==> src/rtl/ps_ureg_pkg.sv <==
// ps_ureg_pkg: shared group codes, stack-top default and write-back stage record
// for the ureg decoder pipe.
package ps_ureg_pkg;
  localparam logic [3:0] GRP_XB  = 4'h0;
  localparam logic [3:0] GRP_DG1 = 4'h1;
  localparam logic [3:0] GRP_DG2 = 4'h2;
  localparam logic [3:0] GRP_PS6 = 4'h6;
  localparam logic [3:0] GRP_PS7 = 4'h7;
  localparam logic [4:0] STK_ADD_DEF = 5'h04;
  // Stage addresses are carried at a fixed maximum width so the record is parameter independent
  localparam int WB_AW = 8;
  typedef struct packed {
    logic en_xb;
    logic en_dg;
    logic en_ps;
    logic [WB_AW-1:0] dg_add;
    logic [WB_AW-1:0] ps_add;
  } wb_stage_t;
endpackage

==> src/rtl/ps_ureg_grp_dcd.sv <==
// ps_ureg_grp_dcd: pure ureg group decoder, ureg -> one-hot target and local addresses
// (addresses are 0 when the target is not hit).
module ps_ureg_grp_dcd
  import ps_ureg_pkg::*;
#(
  parameter int UREG_AW = 8,
  parameter int XB_AW   = 4,
  parameter int RF_AW   = 5
) (
  input  logic [UREG_AW-1:0] ureg,
  input  logic               vld,
  output logic               hit_xb,
  output logic               hit_dg,
  output logic               hit_ps,
  output logic [XB_AW-1:0]   xb_add,
  output logic [RF_AW-1:0]   dg_add,
  output logic [RF_AW-1:0]   ps_add
);
  logic [3:0] grp;
  assign grp    = ureg[UREG_AW-1 -: 4];
  assign hit_xb = vld & (grp == GRP_XB);
  assign hit_dg = vld & ((grp == GRP_DG1) | (grp == GRP_DG2));
  assign hit_ps = vld & ((grp == GRP_PS6) | (grp == GRP_PS7));
  assign xb_add = hit_xb ? ureg[XB_AW-1:0] : '0;
  assign dg_add = hit_dg ? ureg[RF_AW-1:0] : '0;
  assign ps_add = hit_ps ? ureg[RF_AW-1:0] : '0;
endmodule

==> src/rtl/ps_ureg_dcd_pipe.sv <==
// ps_ureg_dcd_pipe: ureg read/write decoder with WB_LAT-deep write-back pipe, PC stack tracking.
// Build option PS_UREG_HZD_EN: adds read-after-write stall comparators (else stall tied 0).
module ps_ureg_dcd_pipe
  import ps_ureg_pkg::*;
#(
  parameter int UREG_AW   = 8,
  parameter int XB_AW     = 4,
  parameter int RF_AW     = 5,
  parameter int WB_LAT    = 1,
  parameter int STK_DEPTH = 8,
  parameter logic [RF_AW-1:0] STK_ADD = RF_AW'(STK_ADD_DEF),
  localparam int LW = $clog2(STK_DEPTH+1)
) (
  input  logic               clk_dcd,
  input  logic               rst_dcd_n,
  input  logic               ps_pshstck,
  input  logic               ps_popstck,
  input  logic               ps_imminst,
  input  logic               ps_dminst,
  input  logic               ps_dmiaddinst,
  input  logic               ps_urgtrnsinst,
  input  logic               ps_loop,
  input  logic               ps_dm_wrb,
  input  logic [UREG_AW-1:0] ps_ureg1_add,
  input  logic [UREG_AW-1:0] ps_ureg2_add,
  output logic [XB_AW-1:0]   ps_xb_dm_rd_add,
  output logic [RF_AW-1:0]   ps_dg_rd_add,
  output logic [RF_AW-1:0]   ps_rd_add,
  output logic [XB_AW-1:0]   ps_xb_dm_wrt_add,
  output logic               ps_xb_w_bcEn,
  output logic               ps_dg_wrt_en,
  output logic [RF_AW-1:0]   ps_dg_wrt_add,
  output logic               ps_wrt_en,
  output logic [RF_AW-1:0]   ps_wrt_add,
  output logic [LW-1:0]      ps_stk_lvl,
  output logic               ps_stk_ovf,
  output logic               ps_stk_unf,
  output logic               ps_dcd_stall
);
  logic rd_u1, rd_vld, wr_cls, full, empty, pop_rd, psh_wr;
  logic [UREG_AW-1:0] rd_ureg;
  logic r_xb, r_dg, r_ps, w_xb, w_dg, w_ps;
  logic [XB_AW-1:0] r_xb_add, w_xb_add;
  logic [RF_AW-1:0] r_dg_add, r_ps_add, w_dg_add, w_ps_add;
  wb_stage_t nxt;
  wb_stage_t pipe [WB_LAT];
  assign full    = ps_stk_lvl == LW'(STK_DEPTH);
  assign empty   = ps_stk_lvl == '0;
  assign rd_u1   = ps_pshstck | ps_loop | ((ps_dminst | ps_dmiaddinst) & ps_dm_wrb);
  assign rd_vld  = rd_u1 | ps_urgtrnsinst;
  assign rd_ureg = rd_u1 ? ps_ureg1_add : ps_ureg2_add;
  assign wr_cls  = ps_popstck | ps_imminst | ps_urgtrnsinst | ((ps_dminst | ps_dmiaddinst) & ~ps_dm_wrb);
  assign pop_rd  = ~rd_vld & ps_popstck & ~empty;
  assign psh_wr  = ~wr_cls & ps_pshstck & ~full;
  ps_ureg_grp_dcd #(.UREG_AW(UREG_AW), .XB_AW(XB_AW), .RF_AW(RF_AW)) u_rd (
    .ureg(rd_ureg), .vld(rd_vld), .hit_xb(r_xb), .hit_dg(r_dg), .hit_ps(r_ps),
    .xb_add(r_xb_add), .dg_add(r_dg_add), .ps_add(r_ps_add)
  );
  ps_ureg_grp_dcd #(.UREG_AW(UREG_AW), .XB_AW(XB_AW), .RF_AW(RF_AW)) u_wr (
    .ureg(ps_ureg1_add), .vld(wr_cls), .hit_xb(w_xb), .hit_dg(w_dg), .hit_ps(w_ps),
    .xb_add(w_xb_add), .dg_add(w_dg_add), .ps_add(w_ps_add)
  );
  assign ps_xb_dm_rd_add  = r_xb_add;
  assign ps_dg_rd_add     = r_dg_add;
  assign ps_rd_add        = pop_rd ? STK_ADD : r_ps_add;
  assign ps_xb_dm_wrt_add = w_xb_add;
  always_comb begin
    nxt.en_xb  = w_xb;
    nxt.en_dg  = w_dg;
    nxt.en_ps  = w_ps | psh_wr;
    nxt.dg_add = WB_AW'(w_dg_add);
    nxt.ps_add = psh_wr ? WB_AW'(STK_ADD) : WB_AW'(w_ps_add);
  end
  always_ff @(posedge clk_dcd or negedge rst_dcd_n) begin
    if (!rst_dcd_n) begin
      for (int i = 0; i < WB_LAT; i++) pipe[i] <= '0;
    end else begin
      pipe[0] <= nxt;
      for (int i = 1; i < WB_LAT; i++) pipe[i] <= pipe[i-1];
    end
  end
  assign ps_xb_w_bcEn  = pipe[WB_LAT-1].en_xb;
  assign ps_dg_wrt_en  = pipe[WB_LAT-1].en_dg;
  assign ps_dg_wrt_add = pipe[WB_LAT-1].dg_add[RF_AW-1:0];
  assign ps_wrt_en     = pipe[WB_LAT-1].en_ps;
  assign ps_wrt_add    = pipe[WB_LAT-1].ps_add[RF_AW-1:0];
  // Simultaneous push and pop cancel: level unchanged and no flag
  always_ff @(posedge clk_dcd or negedge rst_dcd_n) begin
    if (!rst_dcd_n) begin
      ps_stk_lvl <= '0;
      ps_stk_ovf <= 1'b0;
      ps_stk_unf <= 1'b0;
    end else if (ps_pshstck & ~ps_popstck) begin
      ps_stk_lvl <= full ? ps_stk_lvl : ps_stk_lvl + 1'b1;
      ps_stk_ovf <= ps_stk_ovf | full;
    end else if (ps_popstck & ~ps_pshstck) begin
      ps_stk_lvl <= empty ? ps_stk_lvl : ps_stk_lvl - 1'b1;
      ps_stk_unf <= ps_stk_unf | empty;
    end
  end
`ifdef PS_UREG_HZD_EN
  logic ps_rd_vld;
  assign ps_rd_vld = r_ps | pop_rd;
  always_comb begin
    ps_dcd_stall = 1'b0;
    for (int i = 0; i < WB_LAT; i++)
      ps_dcd_stall = ps_dcd_stall
        | (r_dg & pipe[i].en_dg & (pipe[i].dg_add == WB_AW'(ps_dg_rd_add)))
        | (ps_rd_vld & pipe[i].en_ps & (pipe[i].ps_add == WB_AW'(ps_rd_add)));
  end
`else
  assign ps_dcd_stall = 1'b0;
`endif
endmodule
==> config.mk <==
export PLATFORM = ihp-sg13g2
export DESIGN_NAME = ps_ureg_dcd_pipe
export DESIGN_NICKNAME = d
export VERILOG_FILES = /design/src/rtl/ps_ureg_pkg.sv /design/src/rtl/ps_ureg_grp_dcd.sv /design/src/rtl/ps_ureg_dcd_pipe.sv
export SDC_FILE = /design/constraint.sdc
export NUM_CORES = 1
export LEC_CHECK = 0
export BUFFER_PORTS_ARGS = -buffer_cell sg13g2_buf_4
export CAP_MARGIN = 40
export CORE_ASPECT_RATIO = 1.2
export CORE_MARGIN = 24
export CORE_UTILIZATION = 32
export CTS_CLUSTER_SIZE = 5
export DETAILED_ROUTE_END_ITERATION = 10
export PLACE_DENSITY = 0.58
export SLEW_MARGIN = 5
export SYNTH_ARGS = -nofsm -noshare
export SYNTH_HDL_FRONTEND = slang
export SYNTH_SLANG_ARGS = --single-unit
==> constraint.sdc <==
create_clock -name clk_dcd -period 0.8 [get_ports clk_dcd]
set_input_delay 0.04 -clock clk_dcd [delete_from_list [all_inputs] [get_ports clk_dcd]]
set_output_delay 0.04 -clock clk_dcd [all_outputs]
set_load 0.05 [all_outputs]
==> flow_summary.ini, run 1 <==
[clocking]
cts_buffers = 5
cts_hold_repair.buffers = 0
tritoncts = built
clockRootBuffer = buf_4
clock_latency_ps = 180
path_clk_slew_ps = 40
htree_levels = 2
clk_path_buf_depth = 2
cts.sinks = 19

[timing]
final_max_slew_viol_count = 0
max_freq_mhz = 1170
clock_skew_ps = 0.815
finalCritPeriodShare_pct = 106
max_slew_margin_pct = 92.7
rsz0062_at_grt = true
period_minus_slack_ps = 852
worst_pin_slew_ps = 184
hold_viol_final = 0
fanout_violations = 0
setup_viol = 20
fin_ws_ps = -51.9

[route]
vias_per_cell = 5.52
dr_wl_metal3_um = 2810
drt-pass1-iter-count = 4
drc_errors = 0
wl_metal4_um = 194
wl_um = 6420
wl_per_cell_um = 25.6
wirelength_metal2_um = 3420
antenna_left = 0
drtIter0Drc = 84
vias = 1385

[grt]
grt_first_pass_wirelength_um = 9630
metal4_usage_pct = 0.296
grt_pass1_vias = 1420
grt_overflow_total = 0
use_metal3_pct = 8.03
antenna_found_initial = 0
grt_use_total_pct = 5.10
use_metal2_pct = 12.6
gr-max-usage-layer = Metal2
grt_max_degree = 9

[floorplanning]
core_sq_um = 6190
num_rows = 22
tap_cells = 0
dieArea_sq_um = 16800
start_util_pct = 34.4
pin_count = 64
die_w_um = 122
die_height_um = 137

[synth]
synth-seq-cells = 19
synth_comb_area_leader = simple AND/OR/NAND/NOR gates
postSynthCellCount = 147
ys_types = 29
synthesis.area_sq_um = 2130
postSynthAreaPerCell_sq_um = 14.5
syn-num-nets = 173
yosysSeqAreaShare_pct = 43.7
synth-compound-area-share_pct = 14.0
synth-simple-area-share_pct = 33.2
synth_xor_area_share_pct = 2.04
synth_mux_area_share_pct = 0
yosysWarnings = 1

[worst_setup_path]
critPathMaxFanout = 8
setup.worst_path.start_class = input port
crit_path_end_kind = output pin
required_ps = 760
critPathKind = input port to output pin
crit_arrival_ps = 810

[finish]
layoutNonFillerInstCount = 251
final_util_pct = 58.7
final_net_count = 277
synthToLayoutAreaGrowth_pct = 70.6
diodes = 0
layout-drive-gt1-share_pct = 41.4

[place]
dp_hpwl_um = 5140
place_congestion = 0.547
post-place-ws_ps = -113
portBuffers = 62
place_inst = 223

[pwr]
power_frac_seq_pct = 44.2
p_int_mw = 2.50
p_leak_nw = 192
switchingPower_mw = 1.03
p_sw_share_pct = 29.1
p_clk_share_pct = 12.8
power_density_nw_per_um2 = 972
comb_power_share_pct = 43.0
ir_drop_uv = 7670

[outcome]
violations = negative setup slack
outcome = finished with violations

[job]
maxCapViolCount = 0

[hold_path]
hp-class = input port to register
==> synthesized netlist by cell type (all sizes together) <==
cell | number | area [sq um]
inv | 8 | 43.5
nand4 | 1 | 10.9
xnor2 | 3 | 43.5
or3 | 1 | 12.7
nand3b | 1 | 12.7
nand3 | 16 | 145
and3 | 2 | 25.4
buf | 10 | 98.0
nor2 | 7 | 54.4
a21o | 3 | 38.1
a21oi | 1 | 9.07
dfrbpq | 19 | 931
nand2 | 11 | 79.8
or2 | 1 | 9.07
or4 | 1 | 14.5
and2 | 18 | 163
nand2b | 3 | 27.2
nor3 | 5 | 59.9
o21ai | 23 | 209
a22oi | 4 | 43.4
tielo | 1 | 7.26
nor2b | 5 | 49.0
nor4 | 3 | 43.5
==> state kept, by name (all words and copies together) (netlist names) <==
register,flops
ps_dg_wrt_add,5
ps_wrt_add,5
ps_stk_lvl,4
ps_dg_wrt_en,1
ps_stk_ovf,1
ps_stk_unf,1
ps_wrt_en,1
ps_xb_w_bcEn,1
==> placed cells by master, fill, tap and decap left out, drive strengths merged <==
cell type,netlist,routed
nor3,5,5
and2,18,18
nand2,11,11
xnor2,3,3
nor4,3,3
dfrbpq,19,19
o21ai,23,23
nand3,16,16
or4,1,1
and3,2,2
inv,8,9
or2,1,1
a21oi,1,1
or3,1,1
a22oi,4,4
nand4,1,1
a21o,3,3
nor2,7,7
nand3b,1,1
nand2b,3,3
nor2b,5,5
buf,10,113
tielo,1,1
==> layout make-up <==
class	instances	area (sq um)
clock buffer	6	79.8
tie	1	7.26
multi-input combinational	109	1080
inverter	8	49.0
sequential	19	938
timing repair buffer	107	1470
clock inverter	1	5.44
fill	343	2550
==> worst paths after layout <==
path | start | endpoint | slack (ps) | cells after the start
max | ps_dm_wrb | ps_dg_rd_add[1] | -50 | 8
min | ps_ureg1_add[3] | ps_wrt_add[3] | 20 | 2
max reg2reg | ps_stk_lvl[3] | ps_stk_lvl[0] | -50 | 5
min reg2reg | ps_stk_unf | ps_stk_unf | 290 | 1
max in group asynchronous | rst_dcd_n | ps_dg_wrt_add[0] | 540 | 2
min in group asynchronous | rst_dcd_n | ps_wrt_add[3] | 60 | 1
==> critical path: stages <==
cell	delay (ps)
buf_4	70
inv_1	30
o21ai_1	110
buf_2	130
buf_4	110
nand3_1	90
o21ai_1	70
buf_4	170
==> metrics by stage <==
step	TNS, ps	instance area, sq um	total power, mW	hold slack (ps)
final	-672	3630	3.53	22.1
after detailed placement	-1490	3180	2.79	215
after CTS	-804	3410	3.40	10.8
after floorplan	-1000	2220	2.39	127
after global placement	-931	3180	2.76	216
after global routing	-2010	3630	3.71	16.1
==> what timing repair did <==
action | CTS | global route
pin swaps | 13 | 18
endpoints found under the setup margin | 19 | 25
setup buffers | 12 | 9
gates resized for setup | 10 | 19
==> routing by layer <==
metal	share of wire [%]	up-vias
Metal5	0	-
Metal4	3.0	0
Metal3	44	32
Metal1	-	723
Metal2	53	630
==> power by group through the flow <==
stage	sequential, mW	clock, mW	combinational, mW
after floorplan	1.81	0	0.586
after global placement	1.63	0	1.13
after detailed placement	1.64	0	1.15
after CTS	1.55	0.476	1.37
after global routing	1.58	0.505	1.63
final	1.56	0.453	1.52
==> cell families (layout without fill, tap and decap cells) <==
family,Yosys count,after routing
buffers and inverters,18,122
xor gates and xnor gates,3,3
and+or+nand+nor,75,75
other,1,1
AOI/OAI and AO/OA,31,31
DFF,19,19
Power figures use the tool's default switching activity.
==> run 2, diff against run 1 <==
--- a/config.mk
+++ b/config.mk
@@ -5,7 +5,7 @@
 export SDC_FILE = /design/constraint.sdc
 export NUM_CORES = 1
 export LEC_CHECK = 0
-export BUFFER_PORTS_ARGS = -buffer_cell sg13g2_buf_4
+export BUFFER_PORTS_ARGS = -buffer_cell sg13g2_buf_2
 export CAP_MARGIN = 40
 export CORE_ASPECT_RATIO = 1.2
 export CORE_MARGIN = 24
==> run 2 against run 1 <==
  * Highest routed layer unchanged
  * The run still ends with negative setup slack unresolved
  * Sequential cell count did not move
  * Final cell count increased by 0.80%
  * Largest cell class unchanged
  * Critical path depth shrank 2
  * Die area unchanged
  * Non-clock buffer count grew 1
  * Register-to-register slack is essentially flat
  * Critical path type unchanged
==> flow_summary.ini, run 2 (same netlist as run 1, synthesis figures left out) <==
[finish]
final_util_pct = 56.4
diodes = 0
synthToLayoutAreaGrowth_pct = 63.9
final_net_count = 278
postLayoutCellArea_sq_um = 3490
layout_common_cells = buf_2 (48), buf_1 (31), o21ai_1 (23)
final_common_cell = buf_2
layoutNonFillerInstCount = 253
layout-drive-gt1-share_pct = 42.3

[worst_setup_path]
slowest_stage = or4_1
crit_path_cell_trace = buf_16 -> nand2b_1 -> buf_1 -> or4_1 -> o21ai_1 -> buf_4
crit_arrival_ps = 860
crit_path_end_kind = output pin
slowest_delay_ps = 290
required_ps = 760
critPathKind = input port to output pin
setup.worst_path.start_class = input port
critPathMaxFanout = 4

[outcome]
violations = negative setup slack
outcome = finished with violations

[clocking]
cts.sinks = 19
clockRootBuffer = buf_4
clock_latency_ps = 190
clk_path_buf_depth = 2
cts_buffers = 5
tritoncts = built
htree_levels = 2
cts_hold_repair.buffers = 0
path_clk_slew_ps = 40

[timing]
tns_ps = -1130
fanout_violations = 0
setup_viol = 19
rsz0062_at_grt = true
period_minus_slack_ps = 900
max_slew_margin_pct = 91.5
finalCritPeriodShare_pct = 113
hold_viol_final = 0
final_max_slew_viol_count = 0
fin_ws_ps = -100
worst_pin_slew_ps = 214
clock_skew_ps = 3.65
max_freq_mhz = 1110
hold_slack_ps = 48.2

[pwr]
p_leak_nw = 193
power_density_nw_per_um2 = 977
ir_drop_uv = 4260

[floorplanning]
die_w_um = 122
core_sq_um = 6190
dieArea_sq_um = 16800
tap_cells = 0
start_util_pct = 34.4
pin_count = 64
die_height_um = 137
num_rows = 22

[route]
drt-pass1-iter-count = 4
vias_per_cell = 5.32
vias = 1346
drtIter0Drc = 79
antenna_left = 0
wl_per_cell_um = 25.4
drc_errors = 0
wl_um = 6440

[place]
place_congestion = 0.569
place_inst = 230
dp_hpwl_um = 5100
dpl_cell_area_sq_um = 2880
portBuffers = 62

[grt]
antenna_found_initial = 0
grt_use_total_pct = 5.06
grt_overflow_total = 0
grt_first_pass_wirelength_um = 9560
grt_max_degree = 9
grt_pass1_vias = 1435

[hold_path]
hp-class = input port to register

[job]
maxCapViolCount = 0
-- run 2: cell count changes in the layout (fill, tap and decap cells not counted), sizes merged --
| cell | change |
|---|---|
| buf | +2 |
-- run 2: final cells by class --
| class | instances | area [sq um] |
|---|---|---|
| repair buffers | 108 | 1290 |
| flip-flops and latches | 19 | 938 |
| clock buffers | 7 | 87.1 |
| multi-input cells | 109 | 1110 |
| fillers | 376 | 2700 |
| inverters | 8 | 58.1 |
| tie cells | 1 | 7.26 |
| clock inverters | 1 | 5.44 |
-- run 2: power by group --
group / switching (mW) / internal, mW
sequential: 0.0670 / 1.50
clock: 0.210 / 0.261
combinational: 0.737 / 0.639
total: 1.01 / 2.40
-- run 2: worst paths after layout --
path,startpoint,to,slack (ps),depth (start not counted)
max,ps_ureg2_add[7],ps_dg_rd_add[0],-100,6
min,ps_ureg1_add[1],ps_dg_wrt_add[1],50,2
max reg2reg,ps_stk_lvl[3],ps_stk_ovf,-60,5
min reg2reg,ps_stk_unf,ps_stk_unf,280,1
max in group asynchronous,rst_dcd_n,ps_dg_wrt_en,510,2
min in group asynchronous,rst_dcd_n,ps_wrt_add[3],90,1
-- run 2: worst max-delay path: cells and delay by family --
kind / cells / cell delay (ps)
simple gates: 2 / 380
compound gates: 1 / 140
buf+inv: 3 / 300
-- run 2: per-layer routing --
layer   global-route usage (%)  vias up  wire length [um]
Metal5                       0        -                 0
Metal4                       0        0                79
Metal3                    7.78       26              2790
Metal2                    13.1      596              3570
Metal1                       -      724                 -
-- run 2: through the flow --
step / total power, mW / worst slack [ps]
2_1_floorplan: 2.39 / -155
4_1_cts: 3.24 / -71.9
3_3_place_gp: 2.62 / -88.8
5_1_grt: 3.57 / -121
3_5_place_dp: 2.64 / -146
6_report: 3.41 / -100
-- run 2: what timing repair did --
action	CTS	global route
hold endpoints to repair	0	0
pin swaps	10	13
endpoints found under the setup margin	18	26
setup buffers	12	4
resized for setup	30	26
gates cloned	0	0
==> run 3, diff against run 2 <==
--- a/config.mk
+++ b/config.mk
@@ -5,14 +5,16 @@
 export SDC_FILE = /design/constraint.sdc
 export NUM_CORES = 1
 export LEC_CHECK = 0
+export ABC_AREA = 1
 export BUFFER_PORTS_ARGS = -buffer_cell sg13g2_buf_2
 export CAP_MARGIN = 40
 export CORE_ASPECT_RATIO = 1.2
 export CORE_MARGIN = 24
 export CORE_UTILIZATION = 32
+export CTS_CLUSTER_DIAMETER = 80
 export CTS_CLUSTER_SIZE = 5
 export DETAILED_ROUTE_END_ITERATION = 10
-export PLACE_DENSITY = 0.58
+export PLACE_DENSITY = 0.59
 export SLEW_MARGIN = 5
 export SYNTH_ARGS = -nofsm -noshare
 export SYNTH_HDL_FRONTEND = slang
==> run 3 against run 2 <==
  * The run still ends with negative setup slack unresolved
  * Setup slack got worse by 100 ps
  * Clock power decreased by 1%
  * Sequential cell count stayed put
  * Area after synthesis decreased by 4.9%
  * Wire length is 7.6% lower
  * Largest power group unchanged
  * Synthesized cell count grew 2.7%
  * Total power decreased by 9.0%
  * Final area rose by 4.9%
  * Core utilization is 4.3 points higher
  * Count of clock-buffer cells in the layout is the same
  * Global-route usage down 0.15 points
  * Largest cell class unchanged
==> flow_summary.ini, run 3 <==
[pwr]
power_frac_seq_pct = 48.3
ir_drop_uv = 4950
switchingPower_mw = 0.941
power_density_nw_per_um2 = 847
comb_power_share_pct = 36.7
p_leak_nw = 178
p_sw_share_pct = 30.3
p_clk_share_pct = 15.0
p_int_mw = 2.16

[worst_setup_path]
timing.rr.start = ps_stk_lvl[2]
crit_path_cell_trace = buf_8 -> nand2b_2 -> buf_4 -> nor3_2 -> nor2_2 -> nor2_2 -> nand2_2 -> buf_2 -> nor2b_2 -> buf_8
critPathMaxFanout = 5
critPathKind = input port to output pin
r2r_end = ps_stk_lvl[2]
required_ps = 760
critPathLaunch = ps_loop
crit_path_end_kind = output pin
crit_arrival_ps = 960
reg2reg_depth = 7
setup.worst_path.start_class = input port
slowest_stage = nand2_2
rrSetupSlack_ps = -80
slowest_delay_ps = 130

[floorplanning]
dieArea_sq_um = 16300
die_height_um = 135
core_sq_um = 6030
die_w_um = 121
pin_count = 64
start_util_pct = 33.6
tap_cells = 0
num_rows = 22

[synth]
synth_top_cell_by_area = dfrbpq_1
ys_types = 21
synth_flop_cell = dfrbpq_1
postSynthAreaPerCell_sq_um = 13.4
synth_area_leaders = dfrbpq_1 (46%), nor2_1 (10%), nor3_1 (7.6%), inv_1 (5.9%), nand2_1 (5.7%)
syn-num-nets = 177
postSynthCellCount = 151
synth-seq-cells = 19
synthesis.area_sq_um = 2020
synth_commonest_cells = nor2_1 (29), inv_1 (22), dfrbpq_1 (19), nor3_1 (17), nand2_1 (16)
synth.most_common_cell = nor2_1
yosysWarnings = 1
netlist.area_leader.share_pct = 46.0
yosysSeqAreaShare_pct = 46.0

[clocking]
htree_levels = 2
tritoncts = built
clk_path_buf_depth = 2
cts_hold_repair.buffers = 0
cts.sinks = 19
clock_latency_ps = 180
clockRootBuffer = buf_4
path_clk_slew_ps = 40
cts_buffers = 5

[route]
drt-pass1-iter-count = 4
drtIter0Drc = 84
vias = 1283
drc_errors = 0
wl_per_cell_um = 22.0
vias_per_cell = 4.75
wl_um = 5950
antenna_left = 0

[grt]
grt_use_total_pct = 4.92
antenna_found_initial = 0
grt_pass1_vias = 1381
grt_overflow_total = 0
grt_first_pass_wirelength_um = 8720
grt_max_degree = 9

[finish]
layout-drive-gt1-share_pct = 52.6
layout_common_cells = buf_2 (48), buf_1 (40), buf_8 (21)
multi_input_area_sq_um = 1100
register_area_sq_um = 938
final_common_cell = buf_2
synthToLayoutAreaGrowth_pct = 80.8
n_fill_cell = 344
final_util_pct = 60.7
postLayoutCellArea_sq_um = 3660
final_net_count = 295
diodes = 0

[timing]
final_max_slew_viol_count = 0
hold_viol_final = 0
max_slew_margin_pct = 93.1
setup_viol = 18
max_freq_mhz = 996
worst_pin_slew_ps = 174
fin_ws_ps = -204
finalCritPeriodShare_pct = 126
clock_skew_ps = 4.66
hold_slack_ps = 50.0
period_minus_slack_ps = 1000
fanout_violations = 0
rsz0062_at_grt = true

[place]
place_congestion = 0.529
portBuffers = 62
dpl_cell_area_sq_um = 3100
dp_hpwl_um = 4720

[hold_path]
holdPathEnd = ps_wrt_add[4]
min-delay-start = ps_ureg1_add[4]
hp-class = input port to register
min_path_cells = 3

[job]
maxCapViolCount = 0

[outcome]
outcome = finished with violations
violations = negative setup slack
[run 3: area by class of cell]
cell class	count	area share [%]
tie	1	0.198
inverter	26	5.30
clock inverter	1	0.149
clock buffer	7	2.38
timing repair buffer	113	36.2
multi-input combinational	103	30.2
sequential	19	25.6
[run 3: critical path, delay by kind of cell]
kind	cells	cell delay [ps]
buffers and inverters	4	360
and+or+nand+nor	6	570
[run 3: through the flow]
step | power, mW | std cells | worst slack, ps | setup TNS (ps)
global placement | 2.52 | 257 | -226 | -4180
floorplan | 2.17 | 151 | -116 | -1360
finish | 3.10 | 270 | -204 | -2750
CTS | 3.08 | 266 | -160 | -2150
detailed placement | 2.53 | 257 | -243 | -4660
global route | 3.28 | 270 | -270 | -4100
[run 3: worst max path at each step]
stage | endpoint | slack [ps] | cells after the start
detailed placement | ps_dg_rd_add[2] | -240 | 10
global placement | ps_dg_rd_add[0] | -230 | 10
CTS | ps_dg_rd_add[2] | -160 | 9
global route | ps_dg_rd_add[0] | -270 | 9
floorplan | ps_xb_dm_rd_add[0] | -120 | 6
finish | ps_dg_rd_add[4] | -200 | 10
[run 3: repair_timing]
action | 4_1_cts | 5_1_grt
resized for setup | 47 | 16
pin swaps | 7 | 16
setup endpoints to repair | 22 | 22
setup buffers | 1 | 4
[run 3: routing by layer]
metal | routed length, um | up-vias | track usage [%]
Metal5 | 0 | - | 0
Metal2 | 3360 | 540 | 12.9
Metal4 | 90 | 0 | 0
Metal1 | - | 732 | -
Metal3 | 2500 | 11 | 7.42
[run 3: cell families (layout without fill, tap and decap cells)]
group | Yosys count | after routing | share of synthesized area (%)
other | 1 | 1 | 0.358
flip-flops | 19 | 19 | 46.0
AND/OR/NAND/NOR | 87 | 87 | 36.3
XOR/XNOR | 4 | 4 | 2.87
buffers and inverters | 28 | 147 | 8.87
AO/OA/AOI/OAI | 12 | 12 | 5.65
[run 3: power by group through the flow]
stage                     clock network [mW]  registers (mW)  logic [mW]
after detailed placement                   0            1.50        1.03
after floorplan                            0            1.73       0.432
final                                  0.465            1.50        1.14
after global routing                   0.527            1.51        1.25
after global placement                     0            1.51        1.02
after CTS                              0.482            1.50        1.10
